## src/rtl/uart_pkg.sv

```systemverilog
// rtl/uart_pkg.sv - shared parity-mode constants, receiver state encoding and parity helper
package uart_pkg;

   localparam int PAR_NONE = 0;
   localparam int PAR_EVEN = 1;
   localparam int PAR_ODD  = 2;

   typedef enum logic [2:0] {
      IDLE   = 3'd0,
      START  = 3'd1,
      DATA   = 3'd2,
      PARITY = 3'd3,
      STOP   = 3'd4
   } rx_state_t;

   // data_xor is the XOR of all data bits; returns 1 when the received parity bit is wrong
   function automatic logic parity_error(input int mode, input logic data_xor, input logic par_bit);
      logic err;
      err = 1'b0;
      if (mode == PAR_EVEN) begin
         err = data_xor ^ par_bit;
      end else if (mode == PAR_ODD) begin
         err = ~(data_xor ^ par_bit);
      end
      return err;
   endfunction

endpackage

```

## src/rtl/rx_fifo.sv

```systemverilog
// rtl/rx_fifo.sv - first-word-fall-through receive FIFO with drop indication when full
module rx_fifo
   import uart_pkg::*;
#(
   parameter int WIDTH = 10,
   parameter int DEPTH = 4
) (
   input  logic                     clk,
   input  logic                     reset,
   input  logic                     push,
   input  logic [WIDTH-1:0]         push_data,
   input  logic                     pop,
   output logic [WIDTH-1:0]         head,
   output logic                     empty,
   output logic                     full,
   output logic [$clog2(DEPTH):0]   count,
   output logic                     drop
);

   localparam int AW = $clog2(DEPTH);

   logic [WIDTH-1:0] mem [DEPTH];
   logic [AW-1:0]    wr_ptr;
   logic [AW-1:0]    rd_ptr;
   logic             do_pop;
   logic             do_push;

   assign empty   = (count == '0);
   assign full    = (count == (AW+1)'(DEPTH));
   assign do_pop  = pop && !empty;
   // A pop in the same cycle frees the slot, so a push into a full FIFO is still accepted
   assign do_push = push && (!full || do_pop);
   assign drop    = push && full && !do_pop;
   assign head    = empty ? '0 : mem[rd_ptr];

   // Storage array; only written on an accepted push, so no reset is needed
   always_ff @(posedge clk) begin
      if (do_push) begin
         mem[wr_ptr] <= push_data;
      end
   end

   // Pointers wrap naturally because DEPTH is a power of two; count tracks occupancy
   always_ff @(posedge clk or negedge reset) begin
      if (!reset) begin
         wr_ptr <= '0;
         rd_ptr <= '0;
         count  <= '0;
      end else begin
         if (do_push) begin
            wr_ptr <= wr_ptr + 1'b1;
         end
         if (do_pop) begin
            rd_ptr <= rd_ptr + 1'b1;
         end
         case ({do_push, do_pop})
            2'b10:   count <= count + 1'b1;
            2'b01:   count <= count - 1'b1;
            default: count <= count;
         endcase
      end
   end

endmodule

```

## src/rtl/uart_rx_fifo.sv

```systemverilog
// rtl/uart_rx_fifo.sv - UART receiver with parity/framing checks feeding a receive FIFO
module uart_rx_fifo
   import uart_pkg::*;
#(
   parameter int CLK_FREQ    = 50000000,
   parameter int BAUD        = 9600,
   parameter int DATA_BITS   = 8,
   parameter int PARITY_MODE = 1,
   parameter int FIFO_DEPTH  = 4
) (
   input  logic                           clk,
   input  logic                           reset,
   input  logic                           RX_Port,
   input  logic                           Rd_En,
   input  logic                           Clr_Overrun,
   output logic [DATA_BITS-1:0]           Data_RX,
   output logic                           Parity_Error,
   output logic                           Framing_Error,
   output logic                           RX_Flag,
   output logic                           Full,
   output logic [$clog2(FIFO_DEPTH):0]    Count,
   output logic                           Overrun
);

   localparam int BIT_TICKS  = CLK_FREQ / BAUD;
   localparam int HALF_TICKS = BIT_TICKS / 2;
   localparam int CNT_W      = $clog2(BIT_TICKS);
   localparam logic [CNT_W-1:0] BIT_LAST  = CNT_W'(BIT_TICKS - 1);
   localparam logic [CNT_W-1:0] HALF_LAST = CNT_W'(HALF_TICKS - 1);
   localparam logic [3:0]       BITS_LAST = 4'(DATA_BITS - 1);

   rx_state_t              state;
   logic [CNT_W-1:0]       tick_cnt;
   logic [3:0]             bit_cnt;
   logic [DATA_BITS-1:0]   shreg;
   logic                   par_err;
   logic                   sync1;
   logic                   rx_s;
   logic                   rx_prev;
   logic                   fifo_push;
   logic [DATA_BITS+1:0]   fifo_wdata;
   logic [DATA_BITS+1:0]   fifo_head;
   logic                   fifo_empty;
   logic                   fifo_drop;

   // Two-flop synchronizer plus one delay stage for falling-edge detection; idles high
   always_ff @(posedge clk or negedge reset) begin
      if (!reset) begin
         sync1   <= 1'b1;
         rx_s    <= 1'b1;
         rx_prev <= 1'b1;
      end else begin
         sync1   <= RX_Port;
         rx_s    <= sync1;
         rx_prev <= rx_s;
      end
   end

   // Frame receiver: start validation at half bit, then one sample per bit period
   always_ff @(posedge clk or negedge reset) begin
      if (!reset) begin
         state    <= IDLE;
         tick_cnt <= '0;
         bit_cnt  <= '0;
         shreg    <= '0;
         par_err  <= 1'b0;
      end else begin
         case (state)
            IDLE: begin
               tick_cnt <= '0;
               if (rx_prev && !rx_s) begin
                  state <= START;
               end
            end
            START: begin
               if (tick_cnt == HALF_LAST) begin
                  tick_cnt <= '0;
                  bit_cnt  <= '0;
                  par_err  <= 1'b0;
                  state    <= rx_s ? IDLE : DATA;
               end else begin
                  tick_cnt <= tick_cnt + 1'b1;
               end
            end
            DATA: begin
               if (tick_cnt == BIT_LAST) begin
                  tick_cnt <= '0;
                  shreg    <= {rx_s, shreg[DATA_BITS-1:1]};
                  if (bit_cnt == BITS_LAST) begin
                     state <= (PARITY_MODE != PAR_NONE) ? PARITY : STOP;
                  end else begin
                     bit_cnt <= bit_cnt + 1'b1;
                  end
               end else begin
                  tick_cnt <= tick_cnt + 1'b1;
               end
            end
            PARITY: begin
               if (tick_cnt == BIT_LAST) begin
                  tick_cnt <= '0;
                  par_err  <= parity_error(PARITY_MODE, ^shreg, rx_s);
                  state    <= STOP;
               end else begin
                  tick_cnt <= tick_cnt + 1'b1;
               end
            end
            STOP: begin
               if (tick_cnt == BIT_LAST) begin
                  tick_cnt <= '0;
                  state    <= IDLE;
               end else begin
                  tick_cnt <= tick_cnt + 1'b1;
               end
            end
            default: begin
               state    <= IDLE;
               tick_cnt <= '0;
            end
         endcase
      end
   end

   // The word is written on the stop-bit sample cycle; a low stop bit marks a framing error
   assign fifo_push  = (state == STOP) && (tick_cnt == BIT_LAST);
   assign fifo_wdata = {shreg, par_err, ~rx_s};

   rx_fifo #(
      .WIDTH (DATA_BITS + 2),
      .DEPTH (FIFO_DEPTH)
   ) u_fifo (
      .clk       (clk),
      .reset     (reset),
      .push      (fifo_push),
      .push_data (fifo_wdata),
      .pop       (Rd_En),
      .head      (fifo_head),
      .empty     (fifo_empty),
      .full      (Full),
      .count     (Count),
      .drop      (fifo_drop)
   );

   // Sticky overrun: a dropped word sets it, and wins over a simultaneous clear
   always_ff @(posedge clk or negedge reset) begin
      if (!reset) begin
         Overrun <= 1'b0;
      end else if (fifo_drop) begin
         Overrun <= 1'b1;
      end else if (!Clr_Overrun) begin
         Overrun <= 1'b0;
      end
   end

   assign Data_RX       = fifo_head[DATA_BITS+1:2];
   assign Parity_Error  = fifo_head[1];
   assign Framing_Error = fifo_head[0];
   assign RX_Flag       = !fifo_empty;

endmodule

```

## config.mk

```make
export PLATFORM = asap7
export DESIGN_NAME = uart_rx_fifo
export DESIGN_NICKNAME = d
export VERILOG_FILES = /design/src/rtl/uart_pkg.sv /design/src/rtl/rx_fifo.sv /design/src/rtl/uart_rx_fifo.sv
export SDC_FILE = /design/constraint.sdc
export NUM_CORES = 1
export LEC_CHECK = 0
export BUFFER_PORTS_ARGS = -buffer_cell BUFx2_ASAP7_75t_R
export CORE_ASPECT_RATIO = 1.75
export CORE_UTILIZATION = 43
export CORNER = BC
export CTS_BUF_LIST = BUFx8_ASAP7_75t_R
export DETAILED_ROUTE_END_ITERATION = 8
export GPL_ROUTABILITY_DRIVEN = 1
export PLACE_DENSITY = 0.58
export SYNTH_ARGS = -nofsm -noshare
export SYNTH_HDL_FRONTEND = slang
export SYNTH_HIERARCHICAL = 1
export SYNTH_MINIMUM_KEEP_SIZE = 0
export SYNTH_SLANG_ARGS = --single-unit
```

## constraint.sdc

```tcl
# times in ps, capacitances in fF
create_clock -name clk -period 380 [get_ports clk]
set_input_delay 76 -clock clk [delete_from_list [all_inputs] [get_ports clk]]
set_output_delay 76 -clock clk [all_outputs]
set_load 2 [all_outputs]
```

# Word level (Yosys, flattened, before mapping)
# Memory sizes are Yosys's and may differ from the RTL's.
# Cells that the tools add are included.
dict set report totals {
  output_inout_bits 16
  register_bits 40
  memories 1
  ramBits 40
  word_cells 85
  input_bits 5
  romBits 0
  latchBits 0
}
dict set report op_classes {
  mux 24
  multipliers 0
  n_reduce_logical 22
  shifts 0
  n_lt_le_gt_ge 0
  n_div 0
  eq_ne 18
  addsub 6
  bitwise 2
}
# memory depth word_bits read_ports rd_clocked_by_memory_dff write_ports line
set memory_table {}
lappend memory_table {u_fifo.mem 4 10 1 0 1 rx_fifo.sv:22} ;# logic [WIDTH-1:0] mem [DEPTH];
# op count
set op_table {}
lappend op_table {{13-bit 2-to-1 mux} 2}
lappend op_table {{13-bit case mux with 2 select lines} 1}
lappend op_table {{3-bit 2-to-1 mux} 6}
lappend op_table {{3-bit case mux with 5 select lines} 1}
lappend op_table {{2-bit != test (second input constant)} 7}
lappend op_table {{13-bit by 1-bit adder with 13-bit output (second input constant)} 1}
lappend op_table {{13-bit by 12-bit equality test with 1-bit output (second input constant)} 1}
lappend op_table {{13-bit equality test (second input constant)} 1}
lappend op_table {{4-bit 2-to-1 mux} 3}
lappend op_table {{10-bit 2-to-1 mux} 1}
lappend op_table {{4-bit case mux with 2 select lines} 1}
lappend op_table {{8-bit XOR reduction} 1}
lappend op_table {{3-bit by 2-bit equality test with 1-bit output (second input constant)} 2}
lappend op_table {{3-bit equality test (second input constant)} 2}
lappend op_table {{1-bit logical AND} 6}
lappend op_table {{3-bit zero test} 2}
lappend op_table {{1-bit 2-to-1 mux} 6}
lappend op_table {{3-bit case mux with 2 select lines} 1}
lappend op_table {{6-bit AND reduction} 1}
lappend op_table {{2-bit nonzero test} 3}
lappend op_table {{2-bit by 1-bit adder with 2-bit output (second input constant)} 2}
lappend op_table {{4-bit by 1-bit adder with 4-bit output (second input constant)} 1}
lappend op_table {{4-bit by 3-bit equality test with 1-bit output (second input constant)} 1}
lappend op_table {{1-bit zero test} 4}
lappend op_table {{15 further kinds} 15}

# Logic depth before layout (Yosys ltp)
# Gate-level depths: netlist of run 1.
dict set report logic_depth {
  depth_word 7
  mapped_depth 11
}

# Hierarchy
# The synthesis of run 1 kept the hierarchy.
# module n_inst area_each_um2 seq_area_each_um2 cells_each
set modules_own_cells {}
lappend modules_own_cells {rx_fifo 1 34.496 14.318 262}
lappend modules_own_cells {uart_rx_fifo 1 27.060 12.510 186}

# Worst setup path before layout of run 1
# OpenSTA, ideal clock, no wires.
dict set report synth_path {
  kind {reg-to-reg}
  from {register tick_cnt[1]}
  to {memory u_fifo.mem[1][3]}
  period_less_slack_ps 277.7
  path_stages_with_launch 11
  t_required_ps 364.9
  arrival_time_ps 262.6
  n_path_buf 2
  slack_ps 102.3
  path_cell_list {DFFASRHQNx1 OR3x1 OR5x1 NOR2x1 AND2x2 BUFx8 INVx2 AOI211x1 BUFx6f AND3x1 AO21x2}
}
dict set report synth_via {
  elab_chain_cells 5
}
# element line
set synth_rtl {}
lappend synth_rtl {{start, declared} uart_rx_fifo.sv:33} ;# logic [CNT_W-1:0] tick_cnt;
lappend synth_rtl {{start signal, assigned} uart_rx_fifo.sv:82} ;# tick_cnt <= tick_cnt + 1'b1;
lappend synth_rtl {{start signal, assigned} uart_rx_fifo.sv:95} ;# tick_cnt <= tick_cnt + 1'b1;
lappend synth_rtl {{start signal, assigned} uart_rx_fifo.sv:104} ;# tick_cnt <= tick_cnt + 1'b1;
lappend synth_rtl {{13-bit equality test} uart_rx_fifo.sv:124} ;# assign fifo_push = (state == STOP) && (tick_cnt == BIT_LAST);
lappend synth_rtl {{1-bit logical AND} uart_rx_fifo.sv:124}
lappend synth_rtl {{net fifo_push} uart_rx_fifo.sv:40} ;# logic fifo_push;
lappend synth_rtl {{1-bit logical AND} rx_fifo.sv:32} ;# assign do_push = push && (!full || do_pop);
lappend synth_rtl {{1-bit 2-to-1 mux} rx_fifo.sv:38} ;# if (do_push) begin
lappend synth_rtl {{1-bit 2-to-1 mux (not written as such)} rx_fifo.sv:39} ;# mem[wr_ptr] <= push_data;
lappend synth_rtl {{end, declared} rx_fifo.sv:22}
# The timed path passes the listed nets, and every way through them passes these cells.

# Worst setup path in the final report of run 1
dict set report layout_path {
  from {register tick_cnt[0]}
  to {memory u_fifo.mem[1][1]}
}
# The elaborated chain is that of the path after synthesis.

==> results.cfg, run 1 <==
[run_status]
status = completed

[flow_run]
maxCapViolCount = 0

[power]
clockPowerShare_pct = 37.3
power_frac_comb_pct = 17.1
sw_frac_of_total_pct = 31.7
irDropWorstVdd_mv = 2.88
p_seq_share_pct = 45.6
p_int_w = 0.000451
powerDensity_nw_per_um2 = 9720
leakage_nw = 40.2
switching_power_w = 0.000210

[clocking]
cts_resized = 0
clock_sinks = 80
postCtsSetupRepairBufs = 0
clock_latency_ps = 41
cts_inserted_buffers = 9
cts_tree = built
cts_hold_buf = 0
clk_path_buf_depth = 2
clk_pin_slew_ps = 13
htree_levels = 3
clock-root-buffer = BUFx8

[sta]
fin_worst_skew_ps = 2.89
rsz0062_at_grt = no
tns_ps = 0
worst_slew_pin_slew_ps = 152
hold_viol_final = 0
fmax_ghz = 3.16
final_max_slew_viol_count = 0
maxSlewHeadroom_pct = 52.4
fin_crit_sh_pct = 83.3
period_minus_slack_ps = 316
finalSetupViolations = 0

[logic_synthesis]
yosys.area.top_type_share_pct = 24.6
netlist_area_um2 = 61.6
ys.flop_type = DFFHQNx1
yosysSeqAreaShare_pct = 43.6
yosysWarnings = 33
syn_avg_cell_area_um2 = 0.137
synthTopCellsByArea = DFFASRHQNx1 (25%), DFFHQNx1 (19%), OA21x2 (9.3%)
ys_seq_elements = 80
postSynthCellCount = 448
yosys.area.top_type = DFFASRHQNx1
async_flop_share_pct = 50.0
yosysUniqueCellTypes = 44

[drt]
first_iter_violations = 84
ant_nets = 0
vias = 3858
routedWlPerCell_um = 1.85
drc = 0
route.m3.wl_um = 675
wirelength_m2_um = 383
viasPerCell = 6.29
m4WireLength_um = 48
dr.pass1.iters = 4
drt-total-wl_um = 1140

[placed_design]
place.gp.congestion = 0.534
port_buffers = 20
hpwl_um = 840
place_inst = 597

[worst_setup_path]
cp_num_buf_inv = 1
worst_setup_path_end_kind = register
crit_type = reg2reg
worstPathArrival_ps = 354
cp-start-kind = register
crit_chain = OR3x1 -> OR5x1 -> NOR2x1 -> AND2x2 -> INVx2 -> AOI211x1 -> NAND2x2 -> AO21x2
cp_max_fo = 12
slowest_delay_ps = 60
required_ps = 418
path_delay_family = simple AND/OR/NAND/NOR gates
cp_slowest_cell = DFFASRHQNx1

[floorplan]
die_y_um = 17.8
io_pins = 21
die_area_um2 = 197
die_w_um = 11.0
rows = 58
start_util_pct = 43.6
core_um2 = 141

[final_layout]
fin_nets = 497
layout-drive-gt1-share_pct = 33.4
area_delta_synth_final_pct = 10.5
post-route-util_pct = 48.2
n_antenna_cell = 0
fin_cells = 613

[grt]
grt_pass1_wl_um = 1840
grt_pass1_vias = 3699
track_usage_pct = 7.33
grt_overflow_total = 0
grt_max_degree = 42

[worst_hold_path]
hp-class = reg2reg
## final cells by class
| type | instances | area (µm²) |
|---|---|---|
| Clock buffer | 10 | 1.75 |
| Clock inverter | 6 | 0.452 |
| Fill cell | 774 | 73.2 |
| Inverter | 55 | 2.42 |
| Multi-Input combinational cell | 284 | 29.8 |
| Sequential cell | 80 | 26.8 |
| Tap cell | 116 | 3.38 |
| Tie cell | 40 | 1.75 |
| Timing Repair Buffer | 22 | 1.63 |
## final timing paths
kind / from / to / slack (ps) / depth (start not counted)
max in group asynchronous: reset / rx_s / 255 / 1
hold / removal: sync1 / rx_s / 32 / 1
min in group asynchronous: reset / u_fifo/count[1] / 54 / 1
hold reg to reg: sync1 / rx_s / 32 / 1
setup reg to reg: tick_cnt[0] / u_fifo/mem[1][1] / 64 / 8
setup / recovery: tick_cnt[0] / u_fifo/mem[1][1] / 64 / 8
## state kept, by name, indices dropped and copies added, names as in the netlist
name           cells
u_fifo/mem        40
tick_cnt          13
shreg              8
bit_cnt            4
state              3
u_fifo/count       3
u_fifo/rd_ptr      2
u_fifo/wr_ptr      2
Overrun            1
par_err            1
rx_prev            1
rx_s               1
sync1              1
## per-stage QoR
step                instance area [µm²]  hold WS (ps)  total power, W  setup WS (ps)
floorplan                          63.2          30.8        0.000418            102
global placement                   65.8          31.1        0.000421           70.0
finish                             68.0          31.9        0.000661           63.6
CTS                                68.0          31.7        0.000665           67.4
global route                       68.0          30.8        0.000681           55.3
detailed placement                 65.8          31.5        0.000422           65.2
## per-layer routing
metal / up-vias / track usage [%] / part of all wire [%]
M6: 0 / 0 / 0
M5: 0 / 2.26 / 2.6
M7: - / 0 / 0
M4: 25 / 1.65 / 4.2
M1: 1548 / - / -
M2: 2146 / 13.6 / 34
M3: 139 / 17.7 / 59
## power by group through the flow
stage               registers (W)  clock network [W]  logic (W)
floorplan                0.000294                  0   0.000125
global placement         0.000308                  0   0.000113
detailed placement       0.000309                  0   0.000114
CTS                      0.000301           0.000250   0.000114
global route             0.000303           0.000259   0.000119
finish                   0.000302           0.000246   0.000113
## cells in the final DEF, fill, tap and decap left out, types with 2 or more instances in the layout
cell         instances
INVx1               55
OA211x2             21
BUFx3                2
AOI21x1              4
DFFHQNx1            40
OR3x4                2
AND2x2               8
OR3x1               22
AO21x1              11
OR4x2                2
XNOR2x2             12
NOR2x1               4
OR2x2                3
AO21x2               9
BUFx8               10
OR5x1                6
OAI22x1              2
OA21x2              56
TIEHIx1             40
NOR3x1               2
AND4x1               2
OAI21x1              5
OR2x4                2
AND3x1              25
AND2x4               2
XOR2x2               4
NAND2x1             63
AO211x2              3
INVx3                3
DFFASRHQNx1         40
BUFx2               20
AND5x1               3
## cells in the mapped netlist (2+ instances only)
library cell / number
AND2x4: 2
OA211x2: 21
NOR2x1: 4
OA21x2: 56
OR3x4: 2
OR4x2: 2
NOR3x1: 2
DFFASRHQNx1: 40
BUFx2: 19
OAI21x1: 5
AND3x1: 25
AND5x1: 3
OR3x1: 22
AND2x2: 8
OR2x4: 2
AND4x1: 2
NAND2x1: 63
INVx1: 54
AO21x1: 11
XNOR2x2: 12
DFFHQNx1: 40
BUFx6f: 4
OR5x1: 6
XOR2x2: 4
OR2x2: 3
AO211x2: 3
AO21x2: 9
BUFx3: 3
AOI21x1: 4
TIEHIx1: 2
OAI22x1: 2
## worst reg2reg max path, delay by kind of cell (launching register included)
kind | cells | stage delay [ps]
DFF | 1 | 60
AOI/OAI and AO/OA | 2 | 82
buffers and inverters | 1 | 18
and+or+nand+nor | 5 | 153
## cells by family (layout without fill, tap and decap cells)
kind of cell	after synthesis	in the layout	share of synthesized area [%]
compound gates	116	116	20.9
xor+xnor	17	17	4.45
buf+inv	82	93	7.84
flops	80	80	43.6
other cells	2	40	0.142
simple gates	151	151	23.1
(Power assumes the default switching activity.)
==> run 2: changes to the inputs <==
--- a/config.mk
+++ b/config.mk
@@ -5,6 +5,7 @@
 export SDC_FILE = /design/constraint.sdc
 export NUM_CORES = 1
 export LEC_CHECK = 0
+export ABC_AREA = 1
 export BUFFER_PORTS_ARGS = -buffer_cell BUFx2_ASAP7_75t_R
 export CORE_ASPECT_RATIO = 1.75
 export CORE_UTILIZATION = 43
==> constraint.sdc (replaced) <==
# times in ps, capacitances in fF
create_clock -name clk -period 320 [get_ports clk]
set_input_delay 64 -clock clk [delete_from_list [all_inputs] [get_ports clk]]
set_output_delay 64 -clock clk [all_outputs]
set_load 2 [all_outputs]
==> run 2 against run 1 <==
- global-route usage shrank 0.20 points
- highest routed layer unchanged
- critical endpoint is now u_fifo/mem[2][6]
- utilization grew 0.61 points
- hold slack lost 11 ps
==> results.cfg, run 2 <==
[clocking]
clk_path_buf_depth = 2
cts_hold_buf = 0
clock-root-buffer = BUFx8
clk_pin_slew_ps = 14
cts_tree = built
cts_resized = 0
htree_levels = 3
clock_latency_ps = 42
cts_inserted_buffers = 9
clock_sinks = 80
postCtsSetupRepairBufs = 0

[sta]
fin_worst_skew_ps = 2.93
hold_viol_final = 0
rsz0062_at_grt = no
final_max_slew_viol_count = 0
period_minus_slack_ps = 289
worst_slew_pin_slew_ps = 120
tns_ps = 0
finalSetupViolations = 0
maxSlewHeadroom_pct = 62.4
fin_crit_sh_pct = 90.3
fmax_ghz = 3.46
setup_slack_ps = 31.1

[worst_setup_path]
path_delay_family = simple AND/OR/NAND/NOR gates
crit_chain = INVx2 -> NAND2x1 -> NOR2x1 -> NAND2x2 -> NOR2x2 -> AND4x2 -> INVx1 -> AOI21x1 -> AND3x2 -> NAND2x1 -> OAI21x1
cp_max_fo = 20
worstPathArrival_ps = 317
slowest_delay_ps = 61
r2r_setup_slack_ps = 31
cp_slowest_cell = AND3x2
worst_setup_path_end_kind = register
cp-start-kind = register
cp_common_cell = NAND2x1
cp_num_buf_inv = 2
required_ps = 348
crit_type = reg2reg

[logic_synthesis]
synthTopCellsByArea = DFFASRHQNx1 (23%), DFFHQNx1 (18%), OAI21x1 (9.9%)
yosys.area.top_type_share_pct = 22.9
postSynthCellCount = 488
netlist_top_cells_count = NAND2x1 (72), OAI21x1 (56), AO21x1 (52), INVx1 (51), NOR2x1 (44)
post-synth-top-count-cell = NAND2x1
async_flop_share_pct = 50.0
netlist_area_um2 = 66.2
yosysWarnings = 33
syn_avg_cell_area_um2 = 0.136
yosys.area_share.simple_pct = 27.1
yosysUniqueCellTypes = 30
synth_fa_ha_area_share_pct = 0
ys.flop_type = DFFHQNx1
ys_seq_elements = 80
yosys.area.top_type = DFFASRHQNx1
synth_xor_area_share_pct = 3.63
synth_comb_area_leader = simple AND/OR/NAND/NOR gates
synth_compound_area_share_pct = 20.9
yosysSeqAreaShare_pct = 40.5

[placed_design]
hpwl_um = 916
pre_cts_ws_ps = 36.1
port_buffers = 20
place.gp.congestion = 0.524

[final_layout]
area_delta_synth_final_pct = 11.5
n_antenna_cell = 0
largestRegisters = u_fifo/mem: 40 flops, tick_cnt: 13 flops, shreg: 8 flops
mostFrequentLayoutCells = NAND2x1 (72), OAI21x1 (56), AO21x1 (52), INVx1 (51), NOR2x1 (44)
regMostFlops = u_fifo/mem
layout-drive-gt1-share_pct = 18.3
largest_register_ffs = 40
final_common_cell = NAND2x1
fin_nets = 551

[grt]
grt_max_degree = 30
grt_pass1_vias = 3854
grt_overflow_total = 0
grt_pass1_wl_um = 1870
track_usage_pct = 7.14

[drt]
drc = 0
dr.pass1.iters = 2
drt-total-wl_um = 1160
ant_nets = 0
routedWlPerCell_um = 1.72
viasPerCell = 5.91
first_iter_violations = 47
vias = 3964

[floorplan]
die_y_um = 18.4
start_util_pct = 43.7
rows = 60
die_w_um = 11.4
die_area_um2 = 209
io_pins = 21
core_um2 = 151

[flow_run]
maxCapViolCount = 0

[power]
irDropWorstVdd_mv = 6.44
powerDensity_nw_per_um2 = 17700
leakage_nw = 41.0

[run_status]
status = completed

[worst_hold_path]
hp-class = in2reg
-- run 2: changes by cell type after synthesis, moves of 9 or more --
cell | previous run | this run
AND3x1 | 25 | 15
AO21x1 | 11 | 52
AOI21x1 | 4 | 21
BUFx2 | 19 | 7
NAND2x1 | 63 | 72
NOR2x1 | 4 | 44
OA211x2 | 21 | 0
OA21x2 | 56 | 1
OAI21x1 | 5 | 56
OR3x1 | 22 | 0
XNOR2x2 | 12 | 2
XOR2x2 | 4 | 13
-- run 2: final cells by class --
type | instances | area (µm²)
Clock buffer | 11 | 1.92
Multi-Input combinational cell | 325 | 34.2
Fill cell | 794 | 77.5
Tie cell | 40 | 1.75
Sequential cell | 80 | 26.8
Clock inverter | 5 | 0.481
Inverter | 58 | 2.68
Tap cell | 120 | 3.50
Timing Repair Buffer | 32 | 2.51
-- run 2: final timing paths --
check,from,end,cells past startpoint
worst max register to register,tick_cnt[12],u_fifo/mem[2][6],11
worst max-delay path,tick_cnt[12],u_fifo/mem[2][6],11
worst min-delay path,RX_Port,sync1,1
max in group asynchronous,reset,state[1],2
min in group asynchronous,reset,u_fifo/rd_ptr[1],1
worst min register to register,sync1,rx_s,1
-- run 2: worst register-to-register path: stages (launching register included) --
cell and delay [ps]:
DFFASRHQNx1 52, INVx2 17, NAND2x1 10, NOR2x1 12
NAND2x2 10, NOR2x2 15, AND4x2 34, INVx1 10
AOI21x1 25, AND3x2 61, NAND2x1 22, OAI21x1 8
-- run 2: cell families (layout without fill, tap and decap cells) --
kind of cell	after synthesis	after routing
buffers and inverters	81	106
DFF	80	80
xor gates and xnor gates	15	15
AOI/OAI and AO/OA	132	132
other	2	40
and+or+nand+nor	178	178
-- run 2: per-layer routing --
layer	vias up	track usage, %	routed length [µm]
M6	0	0	0
M1	1634	-	-
M5	0	1.94	23
M7	-	0	0
M4	20	1.66	39
M2	2226	13.2	394
M3	84	17.3	699
-- run 2: through the flow --
step / cell area (µm²) / hold WS [ps] / util [%] / power (W) / instances
finish: 73.8 / 20.5 / 48.8 / 0.00131 / 671
global route: 73.8 / 18.3 / 48.8 / 0.00135 / 671
CTS: 73.8 / 20.0 / 48.8 / 0.00132 / 671
detailed placement: 71.4 / 31.6 / 47.2 / 0.00101 / 655
global placement: 71.4 / 30.9 / 47.2 / 0.00101 / 655
floorplan: 67.9 / 30.8 / - / 0.000901 / 526
-- run 2: power by group --
group	leakage (nW)	internal [W]	switching (W)
sequential	9.20	0.000359	0.0000440
combinational	29.8	0.000239	0.000348
clock	2.05	0.000166	0.000151
==> run 3: changes to the inputs <==
--- a/config.mk
+++ b/config.mk
@@ -5,7 +5,7 @@
 export SDC_FILE = /design/constraint.sdc
 export NUM_CORES = 1
 export LEC_CHECK = 0
-export ABC_AREA = 1
+export ABC_AREA = 0
 export BUFFER_PORTS_ARGS = -buffer_cell BUFx2_ASAP7_75t_R
 export CORE_ASPECT_RATIO = 1.75
 export CORE_UTILIZATION = 43
==> run 3 against run 2 <==
- clock power down 8.8%
- setup slack better by 8.6 ps
- clock-buffer cell count down 1
- sequential power down 13%
- design area down 7.3%
- critical path type is now reg2out
- highest routed layer unchanged
==> results.cfg, run 3 (same netlist as run 1, synthesis figures left out) <==
[run_status]
status = completed

[clocking]
clock_sinks = 80
cts_hold_buf = 0
clock-root-buffer = BUFx8
htree_levels = 3
clock_latency_ps = 41
cts_inserted_buffers = 9
cts_resized = 0
postCtsSetupRepairBufs = 0
cts_tree = built
clk_path_buf_depth = 2
clk_pin_slew_ps = 13

[final_layout]
post-route-util_pct = 48.5
nFillCells = 746
mostFrequentLayoutCells = NAND2x1 (63), OA21x2 (56), INVx1 (55)
layout-drive-gt1-share_pct = 34.1
largestRegisters = u_fifo/mem: 40 flops, tick_cnt: 13 flops, shreg: 8 flops
area_delta_synth_final_pct = 11.2
n_antenna_cell = 0
final_common_cell = NAND2x1
largest_register_ffs = 40
fin_nets = 502
regMostFlops = u_fifo/mem

[worst_setup_path]
r2r_setup_slack_ps = 46
endpoint = Data_RX[6]
r2r-end = u_fifo/mem[3][7]
worstPathArrival_ps = 216
crit_chain = INVx1 -> OA211x2 -> OA21x2 -> BUFx2
cp_num_buf_inv = 2
cp_slowest_cell = DFFASRHQNx1
reg2reg_depth = 8
required_ps = 256
startpoint = u_fifo/rd_ptr[1]
cp.depth = 4
crit_type = reg2out
r2r-start = tick_cnt[2]
worst_setup_path_end_kind = primary output
path_delay_family = flip-flops
cp-start-kind = register
slowest_delay_ps = 67
cp_max_fo = 12

[sta]
finalSetupViolations = 0
hold_ws_ps = 21.0
worst_slew_pin_slew_ps = 142
fmax_ghz = 3.57
hold_viol_final = 0
fin_crit_sh_pct = 87.6
fin_worst_skew_ps = 2.65
final_max_slew_viol_count = 0
rsz0062_at_grt = no
period_minus_slack_ps = 280
maxSlewHeadroom_pct = 55.5
tns_ps = 0

[drt]
drt-total-wl_um = 1140
routedWlPerCell_um = 1.84
m4WireLength_um = 32
route.m3.wl_um = 681
first_iter_violations = 77
vias = 3916
wirelength_m2_um = 402
ant_nets = 0
viasPerCell = 6.34
drc = 0
dr.pass1.iters = 4

[placed_design]
place.gp.congestion = 0.578
hpwl_um = 841
port_buffers = 20

[grt]
grt_pass1_wl_um = 1830
grt_pass1_vias = 3760
track_usage_pct = 7.26
grt_overflow_total = 0
grt_max_degree = 42

[power]
finalPower_w = 0.000791
powerDensity_nw_per_um2 = 11600
leakage_nw = 40.7
irDropWorstVdd_mv = 3.04

[flow_run]
maxCapViolCount = 0

[floorplan]
io_pins = 21
die_w_um = 11.0
die_y_um = 17.8
start_util_pct = 43.6
rows = 58
die_area_um2 = 197
core_um2 = 141

[worst_hold_path]
hp-class = in2reg
## run 3: changes by cell type in the layout (fill, tap and decap cells not counted), sizes merged, moves of 11 or more
cell,change
AO21,-34
AOI21,-17
NAND2,-17
NOR2,-46
OA21,+55
OA211,+21
OAI21,-51
OR3,+24
XNOR2,+11
## run 3: worst min-delay path by stage
stage | startpoint | to | cells after the start
2_1_floorplan | sync1 | rx_s | 1
3_3_place_gp | sync1 | rx_s | 1
3_5_place_dp | sync1 | rx_s | 1
4_1_cts | RX_Port | sync1 | 1
5_1_grt | RX_Port | sync1 | 1
6_report | RX_Port | sync1 | 1
## run 3: cell type report
cell class / count / area, µm² / area share [%]
Clock inverter: 6 / 0.423 / 0.618
Tie cell: 40 / 1.75 / 2.56
Timing Repair Buffer: 27 / 2.07 / 3.03
Sequential cell: 80 / 26.8 / 39.2
Tap cell: 116 / 3.38 / 4.94
Inverter: 55 / 2.42 / 3.54
Clock buffer: 10 / 1.75 / 2.56
Multi-Input combinational cell: 284 / 29.8 / 43.6
## run 3: report_power, final
group / internal [W] / switching [W]
combinational: 0.0000633 / 0.0000893
clock: 0.000150 / 0.000140
sequential: 0.000329 / 0.0000209
## run 3: per-stage QoR
| step | std cells | setup slack, ps | area, µm² |
|---|---|---|---|
| global route | 618 | 31.9 | 68.4 |
| CTS | 618 | 38.3 | 68.4 |
| finish | 618 | 39.6 | 68.4 |
| global placement | 602 | 48.4 | 66.3 |
| detailed placement | 602 | 43.9 | 66.3 |
| floorplan | 486 | 42.3 | 63.2 |
## run 3: per-layer routing
layer  track usage [%]  vias to the layer above  share of wire, %
M7                   0                        -                 0
M2                13.6                     2235                35
M4                1.33                       21               2.8
M6                   0                        0                 0
M5                2.09                        0               2.0
M1                   -                     1560                 -
M3                17.7                      100                60
